$ cat config.mk
export PLATFORM = asap7
export DESIGN_NAME = ps2_host_tx
export DESIGN_NICKNAME = d
export VERILOG_FILES = /design/src/rtl/ps2_host_tx.sv
export SDC_FILE = /design/constraint.sdc
export NUM_CORES = 1
export LEC_CHECK = 0
export BUFFER_PORTS_ARGS = -buffer_cell BUFx2_ASAP7_75t_R
export CAP_MARGIN = 25
export CORE_ASPECT_RATIO = 1.25
export CORE_UTILIZATION = 50
export CORNER = TC
export DETAILED_ROUTE_END_ITERATION = 10
export PLACE_DENSITY = 0.76
export SYNTH_ARGS = -nofsm -noshare
export SYNTH_HDL_FRONTEND = slang
export SYNTH_SLANG_ARGS = --single-unit
$ cat constraint.sdc
# times in ps, capacitances in fF
create_clock -name clk -period 774 [get_ports clk]
set_input_delay 154.8 -clock clk [delete_from_list [all_inputs] [get_ports clk]]
set_output_delay 154.8 -clock clk [all_outputs]
set_load 10 [all_outputs]
$ cat src/rtl/ps2_host_tx.sv
// ps2_host_tx: host-to-device PS/2 transmitter. Sends one command byte to the
// keyboard: inhibit, request-to-send, 8 data bits LSB first, odd parity, stop,
// then checks the device ACK. Lines are driven open-drain through output enables.
module ps2_host_tx #(
  parameter int INHIBIT_CYCLES = 5000,
  parameter int TIMEOUT_CYCLES = 1000000
) (
  input  logic       clk,
  input  logic       rst_n,
  input  logic [7:0] data,
  input  logic       send,
  input  logic       ps2_clk_in,
  input  logic       ps2_dat_in,
  output logic       ps2_clk_oe,
  output logic       ps2_dat_oe,
  output logic       busy,
  output logic       done,
  output logic       err
);

  localparam int INH_W = $clog2(INHIBIT_CYCLES + 1);
  localparam int TO_W  = $clog2(TIMEOUT_CYCLES + 1);
  localparam logic [INH_W-1:0] INH_LAST = INH_W'(INHIBIT_CYCLES - 1);
  localparam logic [INH_W-1:0] INH_ONE  = INH_W'(1);
  localparam logic [TO_W-1:0]  TO_LAST  = TO_W'(TIMEOUT_CYCLES - 1);
  localparam logic [TO_W-1:0]  TO_ONE   = TO_W'(1);

  typedef enum logic [2:0] {
    S_IDLE,
    S_INHIBIT,
    S_START,
    S_RTS,
    S_DATA,
    S_PARITY,
    S_ACK,
    S_WAIT_IDLE
  } state_t;

  logic [1:0]       rst_sync;
  logic             rst_int_n;
  logic [1:0]       clk_sync;
  logic [1:0]       dat_sync;
  logic             clk_prev;
  logic             ps2_fall;
  logic             in_xfer;

  state_t           state, state_n;
  logic [7:0]       data_q, data_n;
  logic             parity_q, parity_n;
  logic             dat_oe_q, dat_oe_n;
  logic [3:0]       bit_cnt, bit_cnt_n;
  logic [INH_W-1:0] inh_cnt, inh_cnt_n;
  logic [TO_W-1:0]  to_cnt, to_cnt_n;
  logic             done_q, done_n;
  logic             err_q, err_n;

  assign rst_int_n = rst_sync[1];

  // Reset asserts immediately but is released only after two clock edges
  always_ff @(posedge clk or negedge rst_n) begin
    if (!rst_n) rst_sync <= 2'b00;
    else        rst_sync <= {rst_sync[0], 1'b1};
  end

  // Bring both raw bus lines into the clk domain; idle bus reads high
  always_ff @(posedge clk or negedge rst_int_n) begin
    if (!rst_int_n) begin
      clk_sync <= 2'b11;
      dat_sync <= 2'b11;
      clk_prev <= 1'b1;
    end else begin
      clk_sync <= {clk_sync[0], ps2_clk_in};
      dat_sync <= {dat_sync[0], ps2_dat_in};
      clk_prev <= clk_sync[1];
    end
  end

  assign ps2_fall = clk_prev & ~clk_sync[1];
  assign in_xfer  = (state == S_RTS) || (state == S_DATA) || (state == S_PARITY) ||
                    (state == S_ACK) || (state == S_WAIT_IDLE);

  // State and datapath registers
  always_ff @(posedge clk or negedge rst_int_n) begin
    if (!rst_int_n) begin
      state    <= S_IDLE;
      data_q   <= 8'h00;
      parity_q <= 1'b0;
      dat_oe_q <= 1'b0;
      bit_cnt  <= 4'd0;
      inh_cnt  <= '0;
      to_cnt   <= '0;
      done_q   <= 1'b0;
      err_q    <= 1'b0;
    end else begin
      state    <= state_n;
      data_q   <= data_n;
      parity_q <= parity_n;
      dat_oe_q <= dat_oe_n;
      bit_cnt  <= bit_cnt_n;
      inh_cnt  <= inh_cnt_n;
      to_cnt   <= to_cnt_n;
      done_q   <= done_n;
      err_q    <= err_n;
    end
  end

  // Sequence the frame on synchronised falling edges; timeout overrides everything
  always_comb begin
    state_n   = state;
    data_n    = data_q;
    parity_n  = parity_q;
    dat_oe_n  = dat_oe_q;
    bit_cnt_n = bit_cnt;
    inh_cnt_n = inh_cnt;
    to_cnt_n  = to_cnt;
    done_n    = 1'b0;
    err_n     = 1'b0;

    if (in_xfer) to_cnt_n = to_cnt + TO_ONE;

    case (state)
      S_IDLE: begin
        dat_oe_n = 1'b0;
        if (send) begin
          data_n   = data;
          parity_n = ~^data;
          state_n  = S_INHIBIT;
        end
      end
      S_INHIBIT: begin
        if (inh_cnt == INH_LAST) begin
          dat_oe_n = 1'b1;
          state_n  = S_START;
        end else begin
          inh_cnt_n = inh_cnt + INH_ONE;
        end
      end
      S_START: begin
        state_n = S_RTS;
      end
      S_RTS: begin
        if (ps2_fall) begin
          dat_oe_n  = ~data_q[0];
          bit_cnt_n = 4'd1;
          state_n   = S_DATA;
        end
      end
      S_DATA: begin
        if (ps2_fall) begin
          bit_cnt_n = bit_cnt + 4'd1;
          if (bit_cnt == 4'd8) begin
            dat_oe_n = ~parity_q;
            state_n  = S_PARITY;
          end else begin
            dat_oe_n = ~data_q[bit_cnt[2:0]];
          end
        end
      end
      S_PARITY: begin
        if (ps2_fall) begin
          bit_cnt_n = 4'd10;
          dat_oe_n  = 1'b0;
          state_n   = S_ACK;
        end
      end
      S_ACK: begin
        if (ps2_fall) begin
          bit_cnt_n = 4'd11;
          if (!dat_sync[1]) begin
            state_n = S_WAIT_IDLE;
          end else begin
            err_n   = 1'b1;
            state_n = S_IDLE;
          end
        end
      end
      S_WAIT_IDLE: begin
        if (clk_sync[1] && dat_sync[1]) begin
          done_n  = 1'b1;
          state_n = S_IDLE;
        end
      end
      default: begin
        state_n = S_IDLE;
      end
    endcase

    if (in_xfer && (to_cnt == TO_LAST)) begin
      done_n   = 1'b0;
      err_n    = 1'b1;
      dat_oe_n = 1'b0;
      state_n  = S_IDLE;
    end

    if (state_n == S_IDLE) begin
      dat_oe_n  = 1'b0;
      bit_cnt_n = 4'd0;
      inh_cnt_n = '0;
      to_cnt_n  = '0;
    end
  end

  assign ps2_clk_oe = (state == S_INHIBIT) || (state == S_START);
  assign ps2_dat_oe = dat_oe_q;
  assign busy       = (state != S_IDLE);
  assign done       = done_q;
  assign err        = err_q;

endmodule

==> results of run 1 <==
==> state kept, by name, indices dropped and copies added (netlist names), 2 cells and up <==
name / flops
bit_cnt: 4
clk_sync: 2
dat_sync: 2
data_q: 8
inh_cnt: 13
rst_sync: 2
state: 3
to_cnt: 20
==> layout make-up <==
type                       count  share of cell area [%]
tap                           80                    4.26
timing repair buffer          18                    2.42
tie                           60                    4.79
clock buffer                  16                    3.59
inverter                      26                    2.15
multi-input combinational    227                    42.0
sequential                    59                    40.8
==> cell families after synthesis <==
| group | count (synthesis) | synth area share, % |
|---|---|---|
| buffers and inverters | 38 | 4.91 |
| DFF | 59 | 46.8 |
| AOI/OAI and AO/OA | 63 | 14.6 |
| other | 1 | 0.0915 |
| xor gates and xnor gates | 14 | 4.73 |
| and+or+nand+nor | 150 | 28.9 |
==> worst max-delay path by stage <==
stage	startpoint	to	slack (ps)
3_5_place_dp	send	to_cnt[14]	371
3_3_place_gp	send	to_cnt[14]	371
5_1_grt	state[0]	ps2_clk_oe	325
2_1_floorplan	state[0]	ps2_clk_oe	430
6_report	state[1]	ps2_clk_oe	333
4_1_cts	state[1]	ps2_clk_oe	331
==> per-stage QoR <==
step	power [mW]	std cells	util, %	cell area, um2
floorplan	0.125	384	-	50.4
global placement	0.130	470	56.3	52.9
detailed placement	0.131	470	56.3	52.9
CTS	0.207	486	58.4	54.8
global route	0.213	486	58.4	54.8
finish	0.206	486	58.4	54.8
==> report_power, final <==
group          switching (mW)  leakage [nW]  internal (mW)
registers              0.0114          9.10         0.0750
clock network          0.0313          2.47         0.0458
logic                  0.0203          26.5         0.0221
total                  0.0631          38.1          0.143
==> placed cells by master, fill, tap and decap left out, types with 6 or more instances in the layout <==
master and instances:
OA211x2 9, OA21x2 8, AO21x1 22, AOI21x1 7, OR4x1 7, AND3x1 29
NOR2x1 15, AND4x1 9, XNOR2x2 7, OR2x2 14, OAI21x1 11, NAND2x1 26
TIEHIx1 60, OR3x1 22, BUFx4 9, AND2x2 16, INVx1 23, DFFASRHQNx1 59
XOR2x2 6, BUFx2 19
==> metal layers <==
layer | GRT usage [%] | share of wire [%]
M2 | 15.9 | 35
M7 | 0 | 0
M4 | 1.64 | 6.9
M3 | 16.5 | 55
M5 | 3.11 | 2.9
M6 | 0 | 0
==> results.txt, run 1 <==
- The pre-antenna-repair detailed-routing pass consisted of 4 iterations.
* Transition time of the tightest slew-check pin: around 180 ps
- In this run, the number of DRC markers left after iteration 0 of detailed routing was between 100 and 150.
- Arrival time worst endpoint: about 290 ps
- Entering global routing, the biggest net connects 58 pins.
- RR Startpoint: state[1]
- For this run, design rule violations remaining after detail routing come to 0.
- CTS buffer count: 9
- Worst slack on hold paths: about 47 ps
- For this run, the leading register cell type out of synthesis is DFFASRHQNx1.
- The total count of hold-check failures in the final report was 0.
* Overall routing resource usage: approximately 7.6%
- Count of antenna-violating nets left after detailed routing: 0
* Hold-critical path depth: 1
* FF-to-FF End: to_cnt[14]
- DR vias: 3,150
* Die area: 139 um2
- On the worst path, the slowest cell contributes a delay of 109 ps.
* Multi-input logic area: 23.0 um2
- Routability-driven placement finished with a final weighted congestion of 0.572.
- In this run the vertical extent of the chip is around 13 um.
- Number of levels in the clock H-tree: 3
- For this configuration, the core starts out at a cell density of 50.9%.
- List of most frequent post-synthesis cells: DFFASRHQNx1, AND3x1, NAND2x1, INVx1
* Count of yosys warnings during synthesis: 1
* Top-level port count: 18
- M4 wire len: 55 um
* Top cells by area, synth: DFFASRHQNx1, AND3x1, NAND2x1, AO21x1, OR3x1
* Final count of pins violating max slew: 0
- Once routing completed, OpenROAD measured the worst setup slack at 333 ps.
* Setup-failing EPs final: 0
- Power spread over the standard cell area amounts to 3760 nW/um2.
- In this run the tool buffered the top-level ports with 17 buffer cells.
- Clk pin slew, worst setup/hold paths: between 20 and 25 ps
- Wire segments on M3 add up to 435 um in the final route.
- Final period util: 57.0%
* Max frequency: 2.27 GHz
- Leak: 38.1 nW
- R2R depth: 6
* Result of the run: finished clean
* Sequential element share of the synthesized area: 46.8%
* Hold worst-path end: clk_sync[1]
- In this run the most critical hold path is launched from clk_sync[0].
- Number of buffers on the longest clock path: 2
- Number of buffer and inverter stages on the critical path: 1
- Dpl ws: around 370 ps
- Synth-to-layout area growth: 14.7%
* Routed vias/inst: 6.48
- Slowest CP cell: DFFASRHQNx1
- Type of the worst setup path: reg2out
- Floorplan die width: 10.7 um
* Wire length of the first global-routing pass: roughly 1.4 mm
* Count of maximum capacitance violations: 0
* R2R setup slack: 358 ps
* Final wirelength: 793 um
* Worst vdd rail ir drop: roughly 1.5 mV
- Post-synthesis instance area: 47.8 um2
- Count leader, synth: DFFASRHQNx1
* Total of fill cells in the finished design: 530
* Critical path cell sequence: XOR2x2, AND2x2, BUFx2
- The post-route netlist has between 20% and 30% of its cells at a drive strength greater than 1.
- In this run, distinct cell masters in the synthesized netlist total 34.
- Total gr overflow: 0
- Each instance of the synthesized netlist takes up on average approximately 0.15 um2.
- Core region area: 93.9 um2
* Clock Skew: 3.98 ps
* Num Clock Sinks: about 60
- Class of the worst hold path: reg2reg
- Post-synthesis cell type with the largest combined area: DFFASRHQNx1
* Routed wire per std cell: 1.63 um
* Post-synthesis register bit count: 59
* Clock tree from TritonCTS: done
* Combined flip-flop and latch cell area: 22.4 um2
- Cell count along the critical path: 3
- After clock tree synthesis, the setup repair step added 0 buffers.
* Setup repair after global routing missed its margin: no
* DRT M2 WL: 278 um
* Post-cts gate resize count: 0
- Worst-skew pair later-pin latency: 61 ps
* Type of destination of the critical path: primary output
- After synthesis, the share of flip-flops with an asynchronous set or reset is 100%.
- Via count of the first global-routing pass: ~3,100
- Final Critical Period: approximately 440 ps
- Cell at the root of the clock tree: BUFx4
- The cell count after synthesis came out at 325.
- Post-DP HPWL: 566 um
- Crit-path leading delay family: flip-flops
* Top fanout value on the critical path: 16
- Antenna cell count: 0
- In this run the tightest slew margin relative to its limit is 44.8%.
- For the worst setup path, the data required time is a little over 600 ps.
* Total Neg Setup Slack: 0 ps
- Top-area cell type share of the netlist area: a little under half
* Startpoint types: flip-flop
* Cell row count: 40
- Nets@finish: 414
- Buffers inserted to repair hold after CTS numbered 0.
(Power assumes the default switching activity.)
==> run 2, diff against run 1 <==
ABC_AREA = 1   (was not set)
PLACE_DENSITY = 0.79   (was 0.76)
clock period = 350 ps   (was 774 ps; I/O delays follow)
==> results.txt, run 2 <==
- On the final layout, the worst clock skew is 4.39 ps.
- Top-area cell type share of the netlist area: 40.5%
* Count of yosys warnings during synthesis: 1
- Clock tree synthesis inserted a total of 9 buffers.
- Required time of the critical path: 393 ps
- The first global-routing pass estimated roughly 1.5 mm of wire.
- Iter 0 DRT Violations: 50
- Max frequency: 2.88 GHz
- Overall power consumption: 0.293 mW
- Detailed placement ended at an HPWL of 665 um.
- M3 demand-to-capacity share in global routing: 15.3%
- Leak: 53.9 nW
- Max transition margin: 53.6%
- Setup-failing EPs final: 0
- Worst min-delay path startpoint: ps2_clk_in
* Core region area: around 110 um2
* Post-synthesis instance area: 55.2 um2
- The worst hold path belongs to the class in2reg.
- The die is ~11 um wide.
* Top fanout value on the critical path: 20
* Post-synthesis cell type with the largest combined area: DFFASRHQNx1
- The H-tree generated during clock tree synthesis spans 3 levels.
* Top-level port count: 18
- After detailed routing, the average wire length per cell comes to approximately 1.5 um.
- The clock passes through at most 2 buffers.
* Post-synthesis register bit count: 59
- Startpoint types: flip-flop
* Worst vdd rail ir drop: 2.21 mV
* Routed vias/inst: 5.82
- For this run, design rule violations remaining after detail routing come to 0.
* Result of the run: finished clean
- The global routing stage identified its most utilized layer as M2.
- The finished cells cover approximately 65 um2.
- Final period util: 99.2%
- R2R depth: 11
- In the synthesized netlist the async set-or-reset flop fraction comes to 100%.
* Num Clock Sinks: 59
- Library cells used by synthesis: 33
- At the worst endpoint, the arrival time is 390 ps.
- Transition time of the tightest slew-check pin: 149 ps
* Nets@finish: 500
- Count of maximum capacitance violations: 0
- FF-to-FF End: bit_cnt[2]
- In the final layout, the share of cells above drive strength 1 is approximately 24%.
- The largest registers in the layout are to_cnt x20, inh_cnt x13, data_q x8.
- Via count of the first global-routing pass: roughly 3,400
* Type of the worst setup path: reg2reg
- The congestion estimate from routability-driven global placement came to roughly 0.56.
- Input and output buffers added on the ports amount to 17.
* Overall routing resource usage: under 10%
- Type of destination of the critical path: flip-flop
- Count of antenna-violating nets left after detailed routing: 0
- Sequential element share of the synthesized area: 40.5%
- After clock tree synthesis, the clock-pin slew on the worst setup and hold paths is 21 ps.
* Die area: 157 um2
* Placed instance area: 62.2 um2
* Final count of hold timing violations: 0
* Antenna cell count: 0
- In the layout the commonest cells are NAND2x1, TIEHIx1, DFFASRHQNx1.
- Hold worst-path end: clk_sync[0]
* Avg Inst Size Synth: 0.143 um2
- RR Startpoint: state[2]
- Entering global routing, the biggest net connects 32 pins.
* Hold-critical path depth: 1
* DR vias: 3,362
- Clock tree from TritonCTS: done
* Number of instances in the synthesized netlist: approximately 390
* Max reg flops: 20
* Cell at the root of the clock tree: BUFx4
- The setup check on the worst reg-to-reg path leaves a slack of 3 ps.
- Final wirelength: between 800 and 900 um
- Compared with the post-synthesis result, the final layout area differs by 17.4%.
* Count leader, synth: NAND2x1
- Once layout is complete, the utilization of the core stands at 59.7%.
* List of most frequent post-synthesis cells: NAND2x1, DFFASRHQNx1, INVx1, NOR2x1, AO21x1
- Dominant synthesized flop cell: DFFASRHQNx1
- Most common cell after layout, fill and taps aside: NAND2x1
- PD cells: roughly 4500 nW/um2
- First-pass detailed-route iteration total: 3
* Cell row count: 43
- Total gr overflow: 0
- The smallest clock period supported by the final layout is computed as 347 ps.
* Worst-skew pair later-pin latency: about 62 ps
- Top cells by area, synth: DFFASRHQNx1, NAND2x1, AND3x4, NOR2x1, INVx1
- Global routing consumed, on the M2 layer, 16.0% of the routing resources.
- The floorplan step set the die height to 13.7 um.
- Initial core utilization: between 50% and 60%
- Register with the most flip-flops: to_cnt
- In the global route stage, M4 resource usage came out at under 10%.
* Final count of pins violating max slew: 0
-- run 2: metrics by stage --
| stage | worst slack, ps | setup TNS, ps | instances | hold WS (ps) |
|---|---|---|---|---|
| 2_1_floorplan | 12.9 | 0 | 444 | 46.6 |
| 3_3_place_gp | 4.85 | 0 | 557 | 47.6 |
| 3_5_place_dp | 0.827 | 0 | 557 | 47.2 |
| 6_report | 2.93 | 0 | 578 | 6.89 |
| 4_1_cts | 2.28 | 0 | 576 | 5.73 |
| 5_1_grt | -5.68 | -36.4 | 578 | 2.73 |
-- run 2: worst max-delay path by stage --
stage	startpoint	end	slack [ps]	cells after the start
after floorplan	state[1]	to_cnt[7]	13	12
after global placement	state[1]	inh_cnt[10]	5	10
after detailed placement	state[1]	inh_cnt[10]	0.8	10
after CTS	state[2]	inh_cnt[2]	2	11
after global routing	state[2]	bit_cnt[2]	-6	11
final	state[2]	bit_cnt[2]	3	11
-- run 2: final cells by class --
type,instances,area (um2)
tie cells,60,2.62
clock inverters,4,0.306
fillers,557,43.7
multi-input cells,255,29.1
inverters,61,2.84
well taps,86,2.51
repair buffers,41,3.75
flip-flops and latches,59,22.4
clock buffers,12,1.24
-- run 2: critical path, cell delays in order (launching register included) --
cell         delay [ps]
DFFASRHQNx1          73
BUFx6f               29
BUFx3                24
NOR3x2               18
NAND2x1              17
NAND2x1              23
NOR2x1               19
NOR2x2               18
AOI21x1              18
NAND2x2              22
BUFx12f              24
AND3x4               31
-- run 2: logic make-up after synthesis --
logic type	Yosys count	synth area share, %
compound gates	50	9.85
xor+xnor	9	2.62
simple gates	196	39.8
flops	59	40.5
buf+inv	70	7.08
other cells	1	0.0793
-- run 2: repair_timing --
action                                  4_1_cts  5_1_grt
setup buffers                                 2        2
endpoints found under the hold margin         2        0
pin swaps                                     0        3
endpoints found under the setup margin        7       32
hold buffers                                  1        0
gates cloned                                  0        0
resized for setup                             0        7
-- run 2: power by group --
group / internal [mW] / switching [mW] / total [mW] / leakage [nW]
logic: 0.00825 / 0.0134 / 0.0217 / 42.6
registers: 0.130 / 0.000985 / 0.131 / 9.58
clock network: 0.0658 / 0.0748 / 0.141 / 1.78
-- run 2: routing by layer --
metal	up-vias	wire (um)
M1	1364	-
M2	1844	307
M3	138	471
M4	16	64
M5	0	23
M6	0	0
M7	-	0
